Note: the PDK is modified. The flow below ran on IHP SG13G2 with a modified .lib file, in which the cells' delays, pin capacitances and power were randomly rescaled. The results are therefore not those of the original IHP SG13G2. The other PDK files (.lef, .gds, wire RC) are unchanged.

<file path="config.mk">
export PLATFORM = ihp-sg13g2
export DESIGN_NAME = bcd4_to_bin_ctrl
export DESIGN_NICKNAME = d
export VERILOG_FILES = /design/src/rtl/bcd4_to_bin_ctrl.sv
export SDC_FILE = /design/constraint.sdc
export NUM_CORES = 1
export LEC_CHECK = 0
export ABC_AREA = 1
export BUFFER_PORTS_ARGS = -buffer_cell sg13g2_buf_4
export CAP_MARGIN = 20
export CORE_ASPECT_RATIO = 1.5
export CORE_MARGIN = 30
export CORE_UTILIZATION = 30
export DETAILED_ROUTE_END_ITERATION = 10
export LIB_FILES = /design/modified/sg13g2_stdcell_typ_1p20V_25C.lib
export PLACE_DENSITY = 0.55
export SETUP_SLACK_MARGIN = 0.02
export SLEW_MARGIN = 0
export SYNTH_ARGS = -nofsm -noshare
export SYNTH_HDL_FRONTEND = slang
export SYNTH_SLANG_ARGS = --single-unit
</file>
<file path="constraint.sdc">
create_clock -name clk -period 2 [get_ports clk]
set_input_delay 0 -clock clk [delete_from_list [all_inputs] [get_ports clk]]
set_output_delay 0 -clock clk [all_outputs]
set_load 0.01 [all_outputs]
</file>
<file path="src/rtl/bcd4_to_bin_ctrl.sv">
`default_nettype none
// ============================================================================
// Module   : bcd4_to_bin_ctrl
// Brief    : Serial BCD-to-binary converter; optional BCD_DIGIT_CHECK_EN flags digits > 9
// Revision : 1.0
// ============================================================================
module bcd4_to_bin_ctrl #(
   parameter int NDIGITS = 4
) (
   input  logic        clk,
   input  logic        rst_n,
   input  logic        start,
   input  logic [3:0]  digit,
   input  logic        digit_valid,
   output logic        digit_ready,
   output logic [13:0] result,
   output logic        result_valid,
   input  logic        result_ack,
   output logic        busy,
   output logic        error
);

   typedef enum logic [1:0] {
      S_IDLE  = 2'd0,
      S_ACCUM = 2'd1,
      S_DONE  = 2'd2
   } state_t;

   localparam logic [2:0] c_last_idx = 3'(NDIGITS - 1);

   state_t      r_state;
   logic [13:0] r_acc;
   logic [2:0]  r_cnt;
   logic        r_ready;
   logic        r_busy;
   logic        r_result_valid;

   logic [13:0] w_acc_next;
   logic        w_bad;
   logic        w_finish;

   // Product is evaluated in 14-bit context, so overflow truncates naturally.
   assign w_acc_next = (r_acc * 14'd10) + {10'd0, digit};

`ifdef BCD_DIGIT_CHECK_EN
   assign w_bad = (digit > 4'd9);
`else
   assign w_bad = 1'b0;
`endif

   assign w_finish = (r_cnt == c_last_idx) || w_bad;

   always_ff @(posedge clk or negedge rst_n) begin
      if (!rst_n) begin
         r_state        <= S_IDLE;
         r_acc          <= 14'd0;
         r_cnt          <= 3'd0;
         r_ready        <= 1'b0;
         r_busy         <= 1'b0;
         r_result_valid <= 1'b0;
      end else begin
         case (r_state)
            S_IDLE: begin
               if (start) begin
                  r_acc   <= 14'd0;
                  r_cnt   <= 3'd0;
                  r_ready <= 1'b1;
                  r_busy  <= 1'b1;
                  r_state <= S_ACCUM;
               end
            end
            S_ACCUM: begin
               if (digit_valid) begin
                  r_acc <= w_bad ? 14'd0 : w_acc_next;
                  r_cnt <= r_cnt + 3'd1;
                  if (w_finish) begin
                     r_ready        <= 1'b0;
                     r_result_valid <= 1'b1;
                     r_state        <= S_DONE;
                  end
               end
            end
            S_DONE: begin
               if (result_ack) begin
                  r_result_valid <= 1'b0;
                  r_busy         <= 1'b0;
                  r_state        <= S_IDLE;
               end
            end
            default: begin
               r_ready        <= 1'b0;
               r_busy         <= 1'b0;
               r_result_valid <= 1'b0;
               r_state        <= S_IDLE;
            end
         endcase
      end
   end

`ifdef BCD_DIGIT_CHECK_EN
   logic r_error;

   always_ff @(posedge clk or negedge rst_n) begin
      if (!rst_n) begin
         r_error <= 1'b0;
      end else if ((r_state == S_IDLE) && start) begin
         r_error <= 1'b0;
      end else if ((r_state == S_ACCUM) && digit_valid && w_bad) begin
         r_error <= 1'b1;
      end
   end

   assign error = r_error;
`else
   assign error = 1'b0;
`endif

   assign digit_ready  = r_ready;
   assign result       = r_acc;
   assign result_valid = r_result_valid;
   assign busy         = r_busy;

endmodule
`default_nettype wire

</file>
<file path="ihp-sg13g2_excerpts/config.mk">
# From ihp-sg13g2/config.mk (excerpt)
# A value set with ?= is a default, which the design's own settings replace.
export DONT_USE_CELLS += \
sg13g2_lgcp_1 \
sg13g2_sighold \
sg13g2_slgcp_1 \
sg13g2_dfrbp_2
export IO_PLACER_V ?= Metal2
export IO_PLACER_H ?= Metal3
export MIN_ROUTING_LAYER    ?= Metal2
export MAX_ROUTING_LAYER    ?= Metal5
</file>
<file path="ihp-sg13g2_excerpts/tech.lef">
# From ihp-sg13g2/lef/sg13g2_tech.lef (excerpt)
LAYER Metal2
  TYPE ROUTING ;
  DIRECTION VERTICAL ;
  PITCH 0.48 ;
  WIDTH 0.20 ;
END Metal2
LAYER Metal3
  TYPE ROUTING ;
  DIRECTION HORIZONTAL ;
  PITCH 0.42 ;
  WIDTH 0.20 ;
END Metal3
LAYER Metal4
  TYPE ROUTING ;
  DIRECTION VERTICAL ;
  PITCH 0.48 ;
  WIDTH 0.20 ;
END Metal4
LAYER Metal5
  TYPE ROUTING ;
  DIRECTION HORIZONTAL ;
  PITCH 0.42 ;
  WIDTH 0.20 ;
END Metal5
# From ihp-sg13g2/lef/sg13g2_stdcell.lef (excerpt)
SITE CoreSite
  CLASS CORE ;
  SIZE 0.48 BY 3.78 ;
END CoreSite
</file>
<file path="ihp-sg13g2_excerpts/setRC.tcl">
# From ihp-sg13g2/setRC.tcl (excerpt)
# kohm/um and pF/um, for estimates until the routed wires are extracted.
set_layer_rc -layer Metal2 -resistance 2.53519E-03 -capacitance 1.69121E-04
set_layer_rc -layer Metal3 -resistance 1.54329E-03 -capacitance 1.82832E-04
set_layer_rc -layer Metal4 -resistance 6.31424E-04 -capacitance 1.66454E-04
set_layer_rc -layer Metal5 -resistance 6.84051E-04 -capacitance 8.57431E-05
set_wire_rc -signal -resistance 2.07259E-03 -capacitance 1.73072E-04
set_wire_rc -clock -resistance 2.48603E-03 -capacitance 1.44812E-04
</file>
<file path="ihp-sg13g2_excerpts/modified/cells.lib">
/* modified .lib: these are not the original PDK's values */
/* An excerpt, not the whole library; the values are the modified ones that the flow read. Cells:
   for some kinds of gate, the type with the most total area after synthesis (run 1). Some cells of
   the worst setup path after synthesis (run 1) are included. Some of that path's arcs have their
   delay table, with only the index points near the path's slews and loads. The other tables are
   samples, cut to their first index points. Other cells, attributes and tables are omitted. */
/* /design/modified/sg13g2_stdcell_typ_1p20V_25C.lib (modified) */
library (sg13g2_stdcell_typ_1p20V_25C) {
  delay_model : table_lookup;
  capacitive_load_unit (1,pf);
  leakage_power_unit : "1pW";
  time_unit : "1ns";
  voltage_unit : "1V";
  input_threshold_pct_fall : 50;
  input_threshold_pct_rise : 50;
  nom_voltage : 1.2;
  output_threshold_pct_fall : 50;
  output_threshold_pct_rise : 50;
  slew_lower_threshold_pct_fall : 20;
  slew_lower_threshold_pct_rise : 20;
  slew_upper_threshold_pct_fall : 80;
  slew_upper_threshold_pct_rise : 80;
  power_lut_template (POWER_7x7ds1) {
    variable_1 : input_transition_time;
    variable_2 : total_output_net_capacitance;
  }
  lu_table_template (TIMING_DELAY_7x7ds1) {
    variable_1 : input_net_transition;
    variable_2 : total_output_net_capacitance;
  }
  power_lut_template (passive_POWER_7x1ds1) {
    variable_1 : input_transition_time;
  }
  cell (sg13g2_a21oi_1) {
    area : 9.072;
    cell_leakage_power : 69.831;
    pin (Y) {
      direction : "output";
      function : "!((A1*A2)+B1)";
      timing () {
        related_pin : "A1";
        timing_sense : negative_unate;
        timing_type : combinational;
        cell_rise (TIMING_DELAY_7x7ds1) {
          index_1 ("0.0186, 0.0966");
          index_2 ("0.001, 0.0234, 0.039");
          values ( \
            "0.0591069, 0.225166, 0.338607", \
            "0.0915362, 0.266064, 0.38004" \
          );
        }
      }
    }
    pin (A1) {
      direction : "input";
      capacitance : 0.0030742;
    }
    pin (A2) {
      direction : "input";
      capacitance : 0.00311048;
    }
    pin (B1) {
      direction : "input";
      capacitance : 0.00293586;
    }
  }
  cell (sg13g2_buf_1) {
    area : 7.2576;
    cell_leakage_power : 88.2536;
    pin (X) {
      direction : "output";
      function : "A";
      timing () {
        related_pin : "A";
        timing_sense : positive_unate;
        timing_type : combinational;
        cell_rise (TIMING_DELAY_7x7ds1) {
          index_1 ("0.0186, 0.0966, 0.174");
          index_2 ("0.001, 0.0234, 0.039");
          values ( \
            "0.0770364, 0.178738, 0.246281", \
            "0.12861, 0.231303, 0.298956", \
            "0.160871, 0.264707, 0.332232" \
          );
        }
      }
    }
    pin (A) {
      direction : "input";
      capacitance : 0.00276134;
    }
  }
  cell (sg13g2_dfrbpq_1) {
    area : 48.9888;
    cell_leakage_power : 530.937;
    pin (Q) {
      direction : "output";
      function : "IQ";
      timing () {
        related_pin : "CLK";
        timing_sense : non_unate;
        timing_type : rising_edge;
        cell_rise (TIMING_DELAY_7x7ds1) {
          index_1 ("0.0186, 0.0966, 0.174");
          index_2 ("0.0234, 0.039");
          values ( \
            "0.197185, 0.235736", \
            "0.231135, 0.269789", \
            "0.253873, 0.292517" \
          );
        }
      }
    }
    pin (CLK) {
      direction : "input";
      capacitance : 0.00296356;
      internal_power () {
        rise_power (passive_POWER_7x1ds1) {
          index_1 ("0.0186, 0.0966, 0.174");
          values ( \
            "0.0130352, 0.0125794, 0.0126105" \
          );
        }
      }
    }
    pin (D) {
      direction : "input";
      capacitance : 0.00151899;
    }
    pin (RESET_B) {
      direction : "input";
      capacitance : 0.00544273;
    }
    ff (IQ,IQN) {
      clear : "RESET_B'";
      clocked_on : "CLK";
      next_state : "D";
    }
  }
  cell (sg13g2_inv_1) {
    area : 5.4432;
    cell_leakage_power : 32.7617;
    pin (Y) {
      direction : "output";
      function : "!(A)";
    }
    pin (A) {
      direction : "input";
      capacitance : 0.00306817;
    }
  }
  cell (sg13g2_inv_2) {
    area : 7.2576;
    pin (Y) {
      direction : "output";
      function : "!(A)";
      timing () {
        related_pin : "A";
        timing_sense : negative_unate;
        timing_type : combinational;
        cell_rise (TIMING_DELAY_7x7ds1) {
          index_1 ("0.0186, 0.0966");
          index_2 ("0.001, 0.0468");
          values ( \
            "0.0234252, 0.110436", \
            "0.0440992, 0.165998" \
          );
        }
      }
    }
    pin (A) {
      direction : "input";
      capacitance : 0.00607212;
    }
  }
  cell (sg13g2_nand2_1) {
    area : 7.2576;
    cell_leakage_power : 43.0602;
    pin (Y) {
      direction : "output";
      function : "!(A*B)";
    }
    pin (A) {
      direction : "input";
      capacitance : 0.00259734;
    }
    pin (B) {
      direction : "input";
      capacitance : 0.00268031;
    }
  }
  cell (sg13g2_nand2_2) {
    area : 10.8864;
    pin (Y) {
      direction : "output";
      function : "!(A*B)";
      timing () {
        related_pin : "B";
        timing_sense : negative_unate;
        timing_type : combinational;
        cell_fall (TIMING_DELAY_7x7ds1) {
          index_1 ("0.0186, 0.0966, 0.174");
          index_2 ("0.001, 0.0468");
          values ( \
            "0.0399124, 0.15849", \
            "0.068253, 0.202482", \
            "0.0841643, 0.240027" \
          );
        }
      }
    }
    pin (A) {
      direction : "input";
      capacitance : 0.00503246;
    }
    pin (B) {
      direction : "input";
      capacitance : 0.00514182;
    }
  }
  cell (sg13g2_nor2_1) {
    area : 7.2576;
    cell_leakage_power : 54.7295;
    pin (Y) {
      direction : "output";
      function : "!(A+B)";
      internal_power () {
        related_pin : "B";
        rise_power (POWER_7x7ds1) {
          index_1 ("0.0186, 0.0966");
          index_2 ("0.001, 0.0234, 0.039");
          values ( \
            "0.00150292, 0.00178403, 0.00178571", \
            "0.00144679, 0.0016136, 0.0016375" \
          );
        }
      }
    }
    pin (A) {
      direction : "input";
      capacitance : 0.00361841;
    }
    pin (B) {
      direction : "input";
      capacitance : 0.00347368;
    }
  }
  cell (sg13g2_nor2_2) {
    area : 10.8864;
    pin (Y) {
      direction : "output";
      function : "!(A+B)";
      timing () {
        related_pin : "B";
        timing_sense : negative_unate;
        timing_type : combinational;
        cell_fall (TIMING_DELAY_7x7ds1) {
          index_1 ("0.0186, 0.0966, 0.174");
          index_2 ("0.001, 0.0234, 0.039");
          values ( \
            "0.0191644, 0.0461821, 0.0631033", \
            "0.0374743, 0.0844383, 0.106157", \
            "0.0471243, 0.109478, 0.137259" \
          );
        }
      }
    }
    pin (A) {
      direction : "input";
      capacitance : 0.00690595;
    }
    pin (B) {
      direction : "input";
      capacitance : 0.00666914;
    }
  }
  cell (sg13g2_nor2b_2) {
    area : 12.7008;
    pin (Y) {
      direction : "output";
      function : "!(A+!B_N)";
      timing () {
        related_pin : "B_N";
        timing_sense : positive_unate;
        timing_type : combinational;
        cell_rise (TIMING_DELAY_7x7ds1) {
          index_1 ("0.0186, 0.0966");
          index_2 ("0.001, 0.0468");
          values ( \
            "0.0762006, 0.207563", \
            "0.113086, 0.244563" \
          );
        }
      }
    }
    pin (A) {
      direction : "input";
      capacitance : 0.00674926;
    }
    pin (B_N) {
      direction : "input";
      capacitance : 0.00318976;
    }
  }
  cell (sg13g2_o21ai_1) {
    area : 9.072;
    cell_leakage_power : 77.2504;
    pin (Y) {
      direction : "output";
      function : "!((A1+A2)*B1)";
      timing () {
        related_pin : "A1";
        timing_sense : negative_unate;
        timing_type : combinational;
        cell_rise (TIMING_DELAY_7x7ds1) {
          index_1 ("0.0186, 0.0966");
          index_2 ("0.001, 0.0234, 0.039");
          values ( \
            "0.0661731, 0.221391, 0.327674", \
            "0.0943948, 0.253472, 0.360035" \
          );
        }
      }
      internal_power () {
        related_pin : "B1";
        rise_power (POWER_7x7ds1) {
          index_1 ("0.0186, 0.0966");
          index_2 ("0.001, 0.0234");
          values ( \
            "0.00208863, 0.002722", \
            "0.00189948, 0.00243091" \
          );
        }
      }
    }
    pin (A1) {
      direction : "input";
      capacitance : 0.00370871;
    }
    pin (A2) {
      direction : "input";
      capacitance : 0.00367466;
    }
    pin (B1) {
      direction : "input";
      capacitance : 0.00353059;
    }
  }
  cell (sg13g2_or2_1) {
    area : 9.072;
    cell_leakage_power : 82.7244;
    pin (X) {
      direction : "output";
      function : "(A+B)";
      timing () {
        related_pin : "A";
        timing_sense : positive_unate;
        timing_type : combinational;
        cell_rise (TIMING_DELAY_7x7ds1) {
          index_1 ("0.0186, 0.0966, 0.174");
          index_2 ("0.001, 0.0234, 0.039");
          values ( \
            "0.065949, 0.143139, 0.193956", \
            "0.109431, 0.187233, 0.238111", \
            "0.137471, 0.216291, 0.267122" \
          );
        }
      }
    }
    pin (A) {
      direction : "input";
      capacitance : 0.00214781;
    }
    pin (B) {
      direction : "input";
      capacitance : 0.00199849;
    }
  }
  cell (sg13g2_tielo) {
    area : 7.2576;
    cell_leakage_power : 32.3949;
    pin (L_LO) {
      direction : "output";
      function : "0";
    }
  }
  cell (sg13g2_xnor2_1) {
    area : 14.5152;
    cell_leakage_power : 134.389;
    pin (Y) {
      direction : "output";
      function : "!(A^B)";
      timing () {
        related_pin : "A";
        timing_sense : non_unate;
        timing_type : combinational;
        cell_rise (TIMING_DELAY_7x7ds1) {
          index_1 ("0.0186, 0.0966");
          index_2 ("0.001, 0.0234, 0.039");
          values ( \
            "0.0674512, 0.231155, 0.34267", \
            "0.101603, 0.271043, 0.38301" \
          );
        }
      }
    }
    pin (A) {
      direction : "input";
      capacitance : 0.00708346;
    }
    pin (B) {
      direction : "input";
      capacitance : 0.00641127;
    }
  }
}
</file>
(results with the modified .lib)
; ---- Yosys cells after proc, flatten, opt, wreduce, memory -nomap -nowiden
; Index checks and enable logic that the tools add are counted.
[totals]
register_bits = 22
elab_cells = 46
out_inout_bits = 18
[classes]
n_mux = 20
bitwise_logic = 3
mul = 1
n_reduce_logical = 7
add_sub_neg = 2
eq_ne = 7
[op_table]
columns = cell, count
row1 = 14-bit two-way mux, 2
row2 = 14-bit case mux with 2 select lines, 1
row3 = 14-bit by 4-bit adder with 14-bit output, 1
row4 = 14-bit by 3-bit multiplier with 13-bit output (second input constant), 1
row5 = 4-bit AND reduction, 3
row6 = 1-bit case mux with 3 select lines, 3
row7 = 2-bit two-way mux, 4
row8 = 2-bit inequality test (second input constant), 4
row9 = 1-bit two-way mux, 6
row10 = 3-bit two-way mux, 2
row11 = 2-bit case mux with 3 select lines, 1
row12 = 3-bit case mux with 2 select lines, 1
row13 = 3-bit AND reduction, 2
row14 = 3-bit by 1-bit adder with 3-bit output (second input constant), 1
row15 = 3-bit by 2-bit equality test with 1-bit output (second input constant), 1
row16 = 1-bit NOT, 3
row17 = 2-bit by 1-bit equality test with 1-bit output (second input constant), 1
row18 = 2-bit equality test (second input constant), 1
row19 = 2-bit zero test, 1
row20 = 2-bit nonzero test, 1

; ---- Longest topological paths before layout
; Gate-level depths: netlist (run 1).
[depth]
ltp_word = 4
mapped_depth = 20
mapped_depth_nobuf = 20

; ---- Least setup slack after synthesis (run 1)
; OpenSTA, ideal clock, no wires.
[synth_path]
path_type = register to register
from = register r_acc[2], in the netlist result[2]
to = register r_acc[13], in the netlist result[13]
slack_ns = 0.293
t_arrival_ns = 1.601
required_ns = 1.894
n_path_buf = 0
path_stages_with_launch = 20
cell_sequence = dfrbpq_1 -> inv_4 -> nor2_2 -> nor3_2 -> inv_2 -> nand2_2 -> nor2_2 -> nor2_2 -> nor2_2 -> nand2_2 -> nor3_2 -> nand2_2 -> nor2_2 -> nand2_2 -> nor2_2 -> nor2b_2 -> nor2_1 -> nor2b_2 -> nand2_2 -> nand2_2
[synth_via]
elab_chain_len = 4
[synth_rtl]
columns = element, line
row1 = from (decl), 32  ; logic [13:0] r_acc;
row2 = from (signal assigned), 74  ; r_acc <= w_bad ? 14'd0 : w_acc_next;
row3 = 14-bit by 3-bit multiplier with 13-bit output, 43  ; assign w_acc_next = (r_acc * 14'd10) + {10'd0, digit};
row4 = 14-bit by 4-bit adder with 14-bit output, 43
row5 = 14-bit two-way mux, 73  ; if (digit_valid) begin
row6 = 14-bit case mux with 2 select lines, 62  ; case (r_state)
; Every way passes these cells. The select of a mux whose other input is x is not followed.
; A chain may end at the register's enable or synchronous reset.

; ---- Worst setup path after layout (run 1)
; Same ends and word-level chain as after synthesis.

; ---- Cells and area after synthesis (run 1), for the excerpt's cell types
[synth_cell_usage]
columns = cell, count, total_area_um2
row1 = dfrbpq_1, 22, 1077.8
row2 = nor2_1, 39, 283.0
row3 = o21ai_1, 28, 254.0
row4 = nand2_1, 31, 225.0
row5 = inv_1, 28, 152.4
row6 = xnor2_1, 8, 116.1
row7 = nand2_2, 10, 108.9
row8 = nor2_2, 8, 87.1
row9 = a21oi_1, 7, 63.5
row10 = nor2b_2, 4, 50.8
row11 = inv_2, 6, 43.5
row12 = buf_1, 2, 14.5
row13 = or2_1, 1, 9.1
row14 = tielo, 1, 7.3
row15 = other types (11), 51, 533.4
row16 = total, 246, 3026.4

; ---- Slew, load and delay along the worst setup path after synthesis (run 1)
; OpenSTA, ideal clock, no wires.
[synth_launch]
path_type = register to register
launch_clk_at_ns = 0.0000
[synth_path_arcs]
columns = cell, pins, edges, input_slew_ns, load_cap_pF, cell_delay_ns
row1 = dfrbpq_1, CLK to Q, rise to rise, 0.0000, 0.0350, 0.2178
row2 = inv_4, A to Y, rise to fall, 0.1332, 0.0106, 0.0601
row3 = nor2_2, A to Y, fall to rise, 0.0422, 0.0232, 0.1114
row4 = nor3_2, C to Y, rise to fall, 0.1114, 0.0129, 0.0650
row5 = inv_2, A to Y, fall to rise, 0.0476, 0.0082, 0.0467
row6 = nand2_2, A to Y, rise to fall, 0.0385, 0.0100, 0.0640
row7 = nor2_2, B to Y, fall to rise, 0.0622, 0.0068, 0.0604
row8 = nor2_2, B to Y, rise to fall, 0.0521, 0.0090, 0.0398
row9 = nor2_2, B to Y, fall to rise, 0.0425, 0.0113, 0.0684
row10 = nand2_2, A to Y, rise to fall, 0.0688, 0.0164, 0.0945
row11 = nor3_2, B to Y, fall to rise, 0.0891, 0.0121, 0.1332
row12 = nand2_2, B to Y, rise to fall, 0.1174, 0.0158, 0.1177
row13 = nor2_2, B to Y, fall to rise, 0.0904, 0.0089, 0.0762
row14 = nand2_2, B to Y, rise to fall, 0.0644, 0.0116, 0.0862
row15 = nor2_2, B to Y, fall to rise, 0.0690, 0.0099, 0.0727
row16 = nor2b_2, B_N to Y, rise to rise, 0.0645, 0.0062, 0.1128
row17 = nor2_1, B to Y, rise to fall, 0.0494, 0.0066, 0.0443
row18 = nor2b_2, A to Y, fall to rise, 0.0395, 0.0051, 0.0474
row19 = nand2_2, A to Y, rise to fall, 0.0417, 0.0050, 0.0514
row20 = nand2_2, A to Y, fall to rise, 0.0378, 0.0015, 0.0307
[synth_capture]
t_arrival_ns = 1.6007
required_ns = 1.8940
slack_ns = 0.2933

(results with the modified .lib)
==> results.md, run 1 <==
| Group | Result | Value |
| --- | --- | --- |
| outcome | Result of the run | finished clean |
| route | Wire length the detailed router placed on Metal2 | 3630 µm |
| cts | CTS Root Cell | buf_4 |
| route | Routed WL | 5840 µm |
| route | Drt initial violations | 75 |
| timing | Max-fanout violation count | 0 |
| route | Metal4 wirelength from detailed routing | 41 µm |
| timing | Max transition margin | 0.849 |
| timing | Final TNS setup | 0 ns |
| logic synthesis | Post-Syn Nets | 255 |
| logic synthesis | Yosys top cell by area | dfrbpq_1 |
| route | Per-cell via count in the routed design | 5.12 |
| die | Die height | 183 µm |
| cells and area | Finished Core Util | 0.372 |
| logic synthesis | Fraction of synthesized cell area in xor and xnor cells | 0.0671 |
| die | Die Wd | 142 µm |
| worst setup path | Endpoint class of the critical path | flop |
| logic synthesis | Gate Count Post-Synth | 246 |
| worst setup path | Cell breakdown of the critical path | xnor2_1 -> nor2_1 -> nor3_2 -> nor2b_1 -> nor2b_2 -> xnor2_1 -> nand2_2 -> nor2_2 -> nand2_2 -> nor2_2 -> nor2b_2 -> nor2_1 -> nor2b_2 -> nand2_2 -> nand2_2 |
| placed design | Post-Place Cell Area | 3420 µm² |
| cells and area | Post-route insts no fill | 294 |
| route | Total Metal3 wirelength after detailed routing | 2170 µm |
| die | Area of the die | 26,000 µm² |
| grt | Wire length of the first global-routing pass | 9330 µm |
| timing | Final critical delay including setup and external delays | 1.83 ns |
| worst hold path | Hold_sp | digit[1] |
| power and ir drop | Overall Power | 2.54 mW |
| worst setup path | R2r setup slk | 0.17 ns |
| worst hold path | Hold path depth | 4 |
| cts | Max Root-Sink Buffers | 2 |
| worst setup path | Number of cells on the worst reg-to-reg path | 15 |
| cells and area | FF+latch area | 1090 µm² |
| timing | Final Skew | 0.00676 ns |
| timing | Unrepaired setup endpoints after global routing | true |
| grt | Number of antenna violations at the first check in global routing | 0 |
| worst hold path | Endpoint, Worst Hold | result[1]$_DFFE_PN0P_ |
| logic synthesis | Cell with the most instances after synthesis | nor2_1 |
| cells and area | Nets | 303 |
| route | Drt first pass iters | 4 |
| worst setup path | Worst path required time | 2.22 ns |
| timing | Number of hold-slack violations in the final timing report | 0 |
| cells and area | Number of antenna cells inserted | 0 |
| die | Count of pins on the block boundary | 27 |
| worst setup path | Maximum fanout count along the critical path | 5 |
| logic synthesis | List of most frequent post-synthesis cells | nor2_1, nand2_1, inv_1, o21ai_1, dfrbpq_1 |
| cts | Clock tree sinks | 22 |
| worst setup path | Most numerous cell on the critical path | nand2_2 |
| route | Routed len/inst | 19.9 µm |
| timing | Period Utilization, post-route | 0.913 |
| placed design | GP Congestion | 0.486 |
| worst setup path | R2R Path End | result[13]$_DFFE_PN0P_ |
| worst hold path | Hold/Removal Path Class | input port to flop |
| cells and area | Final-layout fill cell count | 679 |
| die | Core area | 9870 µm² |
| cts | Reg clk slew, reported paths | 0.07 ns |
| logic synthesis | Share of the synthesized area in compound gates (AO/OA/AOI/OAI) | 0.113 |
| logic synthesis | Biggest area contributors in the synthesized netlist | dfrbpq_1, nor2_1, o21ai_1 |
| cells and area | Area of combinational cells with multiple inputs | 1730 µm² |
| cts | H-tree depth | 2 |
| worst setup path | Crit. Startpoint | result[2]$_DFFE_PN0P_ |
| worst setup path | Max stage delay cell, worst path | dfrbpq_2 |
| placed design | Buffers on Ports | 25 |
| worst setup path | WP buf/inv | 0 |
| timing | Actual transition at the worst max-transition pin | 0.378 ns |
| logic synthesis | Simple-gate portion of the synthesized area | 0.388 |
| timing | Maximum clock rate | 547 MHz |
| route | Via total after detailed routing | 1,504 |
| worst setup path | Kind of start point of the critical path | flop |
| logic synthesis | Average instance area after synthesis | 12.3 µm² |
| logic synthesis | Largest family of logic cells by synthesized area | simple AND/OR/NAND/NOR gates |
| logic synthesis | Post-synthesis sequential element count | 22 |
| power and ir drop | Leakage Power | 234 nW |
| route | ANT nets after route | 0 |
| worst setup path | Cell class contributing the biggest share of worst-path delay | simple AND/OR/NAND/NOR gates |
| die | Tap cell count | 0 |
| logic synthesis | Count of unique library cells instantiated by Yosys | 25 |
| worst setup path | Critical path start-end classification | flop to flop |
| cts | TritonCTS clock tree | done |
| placed design | HPWL after detailed placement | 4820 µm |
| grt | Largest net degree at the start of global routing | 9 |
| grt | Via count of the first global-routing pass | 1,539 |
| route | DRC violation count after routing | 0 |
| timing | Setup violations, final | 0 |
| placed design | Cell Count Post-Placement | 275 |
| cells and area | Share of cells above drive strength 1 | 0.248 |
| cells and area | Design Area, Final | 3670 µm² |
| timing | Final Slew Violations | 0 |
| logic synthesis | Yosys warnings | 1 |
| power and ir drop | Cell area power density | 694 nW/µm² |
| worst setup path | Critical path arrival | 2.05 ns |
| logic synthesis | Post-synthesis cell area | 3030 µm² |
| cells and area | Post-synthesis to final-layout area growth | 21.2% |
| grt | Global routing usage summed across all routing layers | 0.0320 |
| worst setup path | Highest cell delay on the worst timing path | 0.22 ns |
| die | Initial core utilization | 0.307 |
| logic synthesis | Most common flop cell mapped by yosys | dfrbpq_1 |
| cts | Number of clock buffers inserted by TritonCTS | 5 |
| power and ir drop | IR Drop Worst-Case VDD | 0.00297 V |
| logic synthesis | Seq/Total Area, Yosys | 0.356 |
| logic synthesis | Top cell type's share of synthesized area | 0.356 |
| die | Number of rows in the core area | 32 |
| cts | Clock latency of the later-clocked register in the worst-skew pair | 0.33 ns |
| logic synthesis | Mux cell area share after synthesis | 0 |
| grt | Total global routing overflow | 0 |
| job | Number of max-capacitance violations reported | 0 |
| worst setup path | Reg2reg start | result[2]$_DFFE_PN0P_ |
==> worst reg2reg max path, stage delays in order (launching register included) <==
cell and delay [ns]:
dfrbpq_2 0.22, xnor2_1 0.22, nor2_1 0.10, nor3_2 0.14, nor2b_1 0.08, nor2b_2 0.07, xnor2_1 0.18, nand2_2 0.13
nor2_2 0.08, nand2_2 0.10, nor2_2 0.09, nor2b_2 0.12, nor2_1 0.05, nor2b_2 0.05, nand2_2 0.06, nand2_2 0.03
==> kinds of logic (layout without fill, tap and decap cells) <==
logic type,count (synthesis),in the layout
AND/OR/NAND/NOR,135,135
AO/OA/AOI/OAI,37,37
buffers and inverters,37,85
flip-flops,22,22
XOR/XNOR,14,14
other,1,1
==> worst max path at each step <==
| stage | cells after the start | slack, ns | endpoint |
|---|---|---|---|
| after floorplan | 19 | 0.29 | result[13]$_DFFE_PN0P_ |
| after CTS | 15 | 0.07 | result[13]$_DFFE_PN0P_ |
| after global placement | 15 | 0.11 | result[13]$_DFFE_PN0P_ |
| after detailed placement | 15 | 0.10 | result[13]$_DFFE_PN0P_ |
| final | 15 | 0.17 | result[13]$_DFFE_PN0P_ |
| after global routing | 17 | -0.01 | result[13]$_DFFE_PN0P_ |
==> layout by cell type (no fill, tap or decap), types with 7 or more instances in the layout <==
cell / Yosys / final
a21oi_1: 7 / 7
buf_1: 2 / 11
buf_4: 0 / 30
dfrbpq_1: 22 / 16
inv_1: 28 / 30
nand2_1: 31 / 30
nand2_2: 10 / 11
nor2_1: 39 / 37
nor2_2: 8 / 10
nor2b_1: 20 / 20
nor3_1: 10 / 10
o21ai_1: 28 / 28
xnor2_1: 8 / 8
==> stage by stage <==
stage	hold slack, ns	worst slack, ns
4_1_cts	0.00419	0.0679
5_1_grt	0.0236	-0.0128
2_1_floorplan	0.0863	0.293
6_report	0.0262	0.173
3_3_place_gp	0.238	0.113
3_5_place_dp	0.232	0.104
==> layout make-up <==
type,count,area share
Tie cell,1,0.00198
Clock inverter,2,0.00297
Multi-Input combinational cell,186,0.472
Inverter,35,0.0564
Timing Repair Buffer,43,0.150
Sequential cell,22,0.297
Clock buffer,5,0.0198
==> registers in the layout, indices dropped and copies added, names as in the netlist <==
register	flops
r_state	2
r_cnt	3
digit_ready	1
busy	1
result_valid	1
result	14
==> metal layers <==
layer   global-route usage  share of wire  vias to the layer above
Metal1                   -              -                      880
Metal3              0.0448           0.37                       11
Metal2              0.0879           0.62                      613
Metal5                   0              0                        -
Metal4                   0         0.0070                        0
==> where the power goes <==
group / internal, mW / switching [mW]
sequential: 1.02 / 0.142
combinational: 0.489 / 0.685
clock: 0.0987 / 0.105
total: 1.61 / 0.932
==> what timing repair did <==
item,4_1_cts,5_1_grt
setup endpoints to repair,0,3
setup buffers,0,6
resized for setup,0,10
hold endpoints to repair,13,0
hold buffers,6,0
(Power assumes the default switching activity.)
==> run 2, diff against run 1 <==
CORE_ASPECT_RATIO = not set   (was 1.5)
CORE_UTILIZATION = 58   (was 30)
PLACE_DENSITY = 0.89   (was 0.55)
(results with the modified .lib)
==> results.md, run 2 (synthesis gave the netlist of run 1 again) <==
| Group | Result | Value |
| --- | --- | --- |
| cells and area | Design Area, Final | 3670 µm² |
| grt | Via count of the first global-routing pass | 1,542 |
| cts | Clock tree sinks | 22 |
| grt | Total global routing overflow | 0 |
| power and ir drop | Overall Power | 2.56 mW |
| grt | Wire length of the first global-routing pass | 9140 µm |
| die | Die Wd | 132 µm |
| cells and area | Flip-flop count of the largest register after layout | 14 |
| die | Die height | 132 µm |
| placed design | Buffers on Ports | 25 |
| cells and area | Share of cells above drive strength 1 | 0.245 |
| power and ir drop | IR Drop Worst-Case VDD | 0.00782 V |
| timing | Worst path setup slack after routing | 0.141 ns |
| placed design | Post-Place Cell Area | 3410 µm² |
| die | Number of rows in the core area | 19 |
| die | Count of pins on the block boundary | 27 |
| job | Number of max-capacitance violations reported | 0 |
| route | Drt initial violations | 41 |
| route | Per-cell via count in the routed design | 5.37 |
| cts | H-tree depth | 2 |
| cells and area | Nets | 303 |
| timing | Final TNS setup | 0 ns |
| route | Total Metal3 wirelength after detailed routing | 2160 µm |
| timing | Actual transition at the worst max-transition pin | 0.376 ns |
| cts | CTS Root Cell | buf_4 |
| timing | Maximum clock rate | 538 MHz |
| cts | Reg clk slew, reported paths | 0.08 ns |
| cts | Max Root-Sink Buffers | 2 |
| timing | Max-fanout violation count | 0 |
| timing | Number of hold-slack violations in the final timing report | 0 |
| worst setup path | Critical path start-end classification | flop to flop |
| die | Tap cell count | 0 |
| route | Routed len/inst | 19.6 µm |
| die | Initial core utilization | 0.589 |
| placed design | Cell Count Post-Placement | 274 |
| grt | Number of antenna violations at the first check in global routing | 0 |
| placed design | HPWL after detailed placement | 4550 µm |
| cells and area | Post-route insts no fill | 294 |
| timing | Final Skew | 0.00712 ns |
| worst setup path | Endpoint class of the critical path | flop |
| grt | Largest net degree at the start of global routing | 9 |
| route | Via total after detailed routing | 1,578 |
| route | ANT nets after route | 0 |
| worst setup path | Kind of start point of the critical path | flop |
| cts | TritonCTS clock tree | done |
| power and ir drop | Cell area power density | 698 nW/µm² |
| cells and area | Most frequent cells in the layout | nor2_1, nand2_1, inv_1, buf_4, o21ai_1 |
| worst setup path | Critical path arrival | 2.07 ns |
| timing | Max transition margin | 0.850 |
| grt | Global routing usage summed across all routing layers | 0.0449 |
| timing | Setup violations, final | 0 |
| timing | Final Slew Violations | 0 |
| cells and area | Post-synthesis to final-layout area growth | 21.1% |
| die | Core area | 5140 µm² |
| cts | Number of clock buffers inserted by TritonCTS | 5 |
| cells and area | Most common library cell in the layout ignoring fill and taps | nor2_1 |
| worst setup path | Maximum fanout count along the critical path | 5 |
| timing | Period Utilization, post-route | 0.929 |
| worst setup path | Worst path required time | 2.21 ns |
| die | Area of the die | 17,500 µm² |
| route | Wire length the detailed router placed on Metal2 | 3440 µm |
| worst hold path | Hold/Removal Path Class | input port to flop |
| placed design | DP Worst Slack | 0.133 ns |
| cells and area | Number of antenna cells inserted | 0 |
| power and ir drop | Leakage Power | 72.8 nW |
| cts | Clock latency of the later-clocked register in the worst-skew pair | 0.32 ns |
| timing | Unrepaired setup endpoints after global routing | false |
| timing | Final critical delay including setup and external delays | 1.86 ns |
| route | Drt first pass iters | 4 |
| outcome | Result of the run | finished clean |
| placed design | GP Congestion | 0.507 |
| route | DRC violation count after routing | 0 |
| route | Routed WL | 5770 µm |
| route | Metal4 wirelength from detailed routing | 183 µm |
==> run 2: changes by cell type in the layout (fill, tap and decap cells not counted) <==
cell | before | now
nor3_2 | 3 | 4
nand2_1 | 30 | 31
dfrbpq_2 | 6 | 7
dfrbpq_1 | 16 | 15
nor3_1 | 10 | 9
nor2_2 | 10 | 8
nor2_1 | 37 | 39
nand2_2 | 11 | 10
==> run 2: layout make-up <==
type                       instances  area (µm²)
clock buffer                       5        72.6
multi-input combinational        186        1730
clock inverter                     2        10.9
fill                             268        1470
timing repair buffer              43         550
tie                                1        7.26
sequential                        22        1090
inverter                          35         207
==> run 2: timing repair <==
action / in CTS / in global routing
endpoints found under the hold margin: 9 / 0
hold buffers: 6 / 0
setup endpoints to repair: 0 / 3
setup buffers: 0 / 7
resized for setup: 0 / 8
==> run 2: metal layers <==
metal,vias to the layer above,share of wire,global-route usage
Metal1,882,-,-
Metal4,0,0.032,0
Metal2,670,0.59,0.126
Metal5,-,0,0
Metal3,26,0.37,0.0612
==> run 2: where the power goes <==
part           internal, mW  switching (mW)
combinational         0.486           0.698
sequential             1.02           0.144
clock                0.0988           0.106
total                  1.61           0.948
==> run 2: final timing paths <==
| check | to | start | cells past startpoint | slack (ns) |
|---|---|---|---|---|
| max in group asynchronous | result[11]$_DFFE_PN0P_ | rst_n | 3 | 1.02 |
| worst min-delay path | result[1]$_DFFE_PN0P_ | digit[1] | 4 | 0.04 |
| worst min register to register | result_valid$_DFFE_PN0P_ | result_valid$_DFFE_PN0P_ | 2 | 0.29 |
| worst max register to register | result[13]$_DFFE_PN0P_ | result[2]$_DFFE_PN0P_ | 14 | 0.14 |
| worst max-delay path | result[13]$_DFFE_PN0P_ | result[2]$_DFFE_PN0P_ | 14 | 0.14 |
| min in group asynchronous | result[13]$_DFFE_PN0P_ | rst_n | 2 | 0.51 |
==> run 2: stage by stage <==
stage                      util  hold WS [ns]
final                     0.714        0.0404
after global routing      0.714        0.0558
after CTS                 0.700        0.0247
after detailed placement  0.664         0.213
after global placement    0.664         0.213
after floorplan               -        0.0863
==> run 2: critical path, stage by stage (launching register included) <==
cell	delay [ns]
dfrbpq_2	0.22
xnor2_1	0.23
nor2_1	0.10
nor3_2	0.16
xnor2_1	0.19
nor3_2	0.14
nand2_2	0.11
nor2_2	0.08
nand2_2	0.10
nor2_2	0.10
nor2b_2	0.13
nor2_1	0.05
nor2b_2	0.05
nand2_2	0.06
nand2_2	0.03
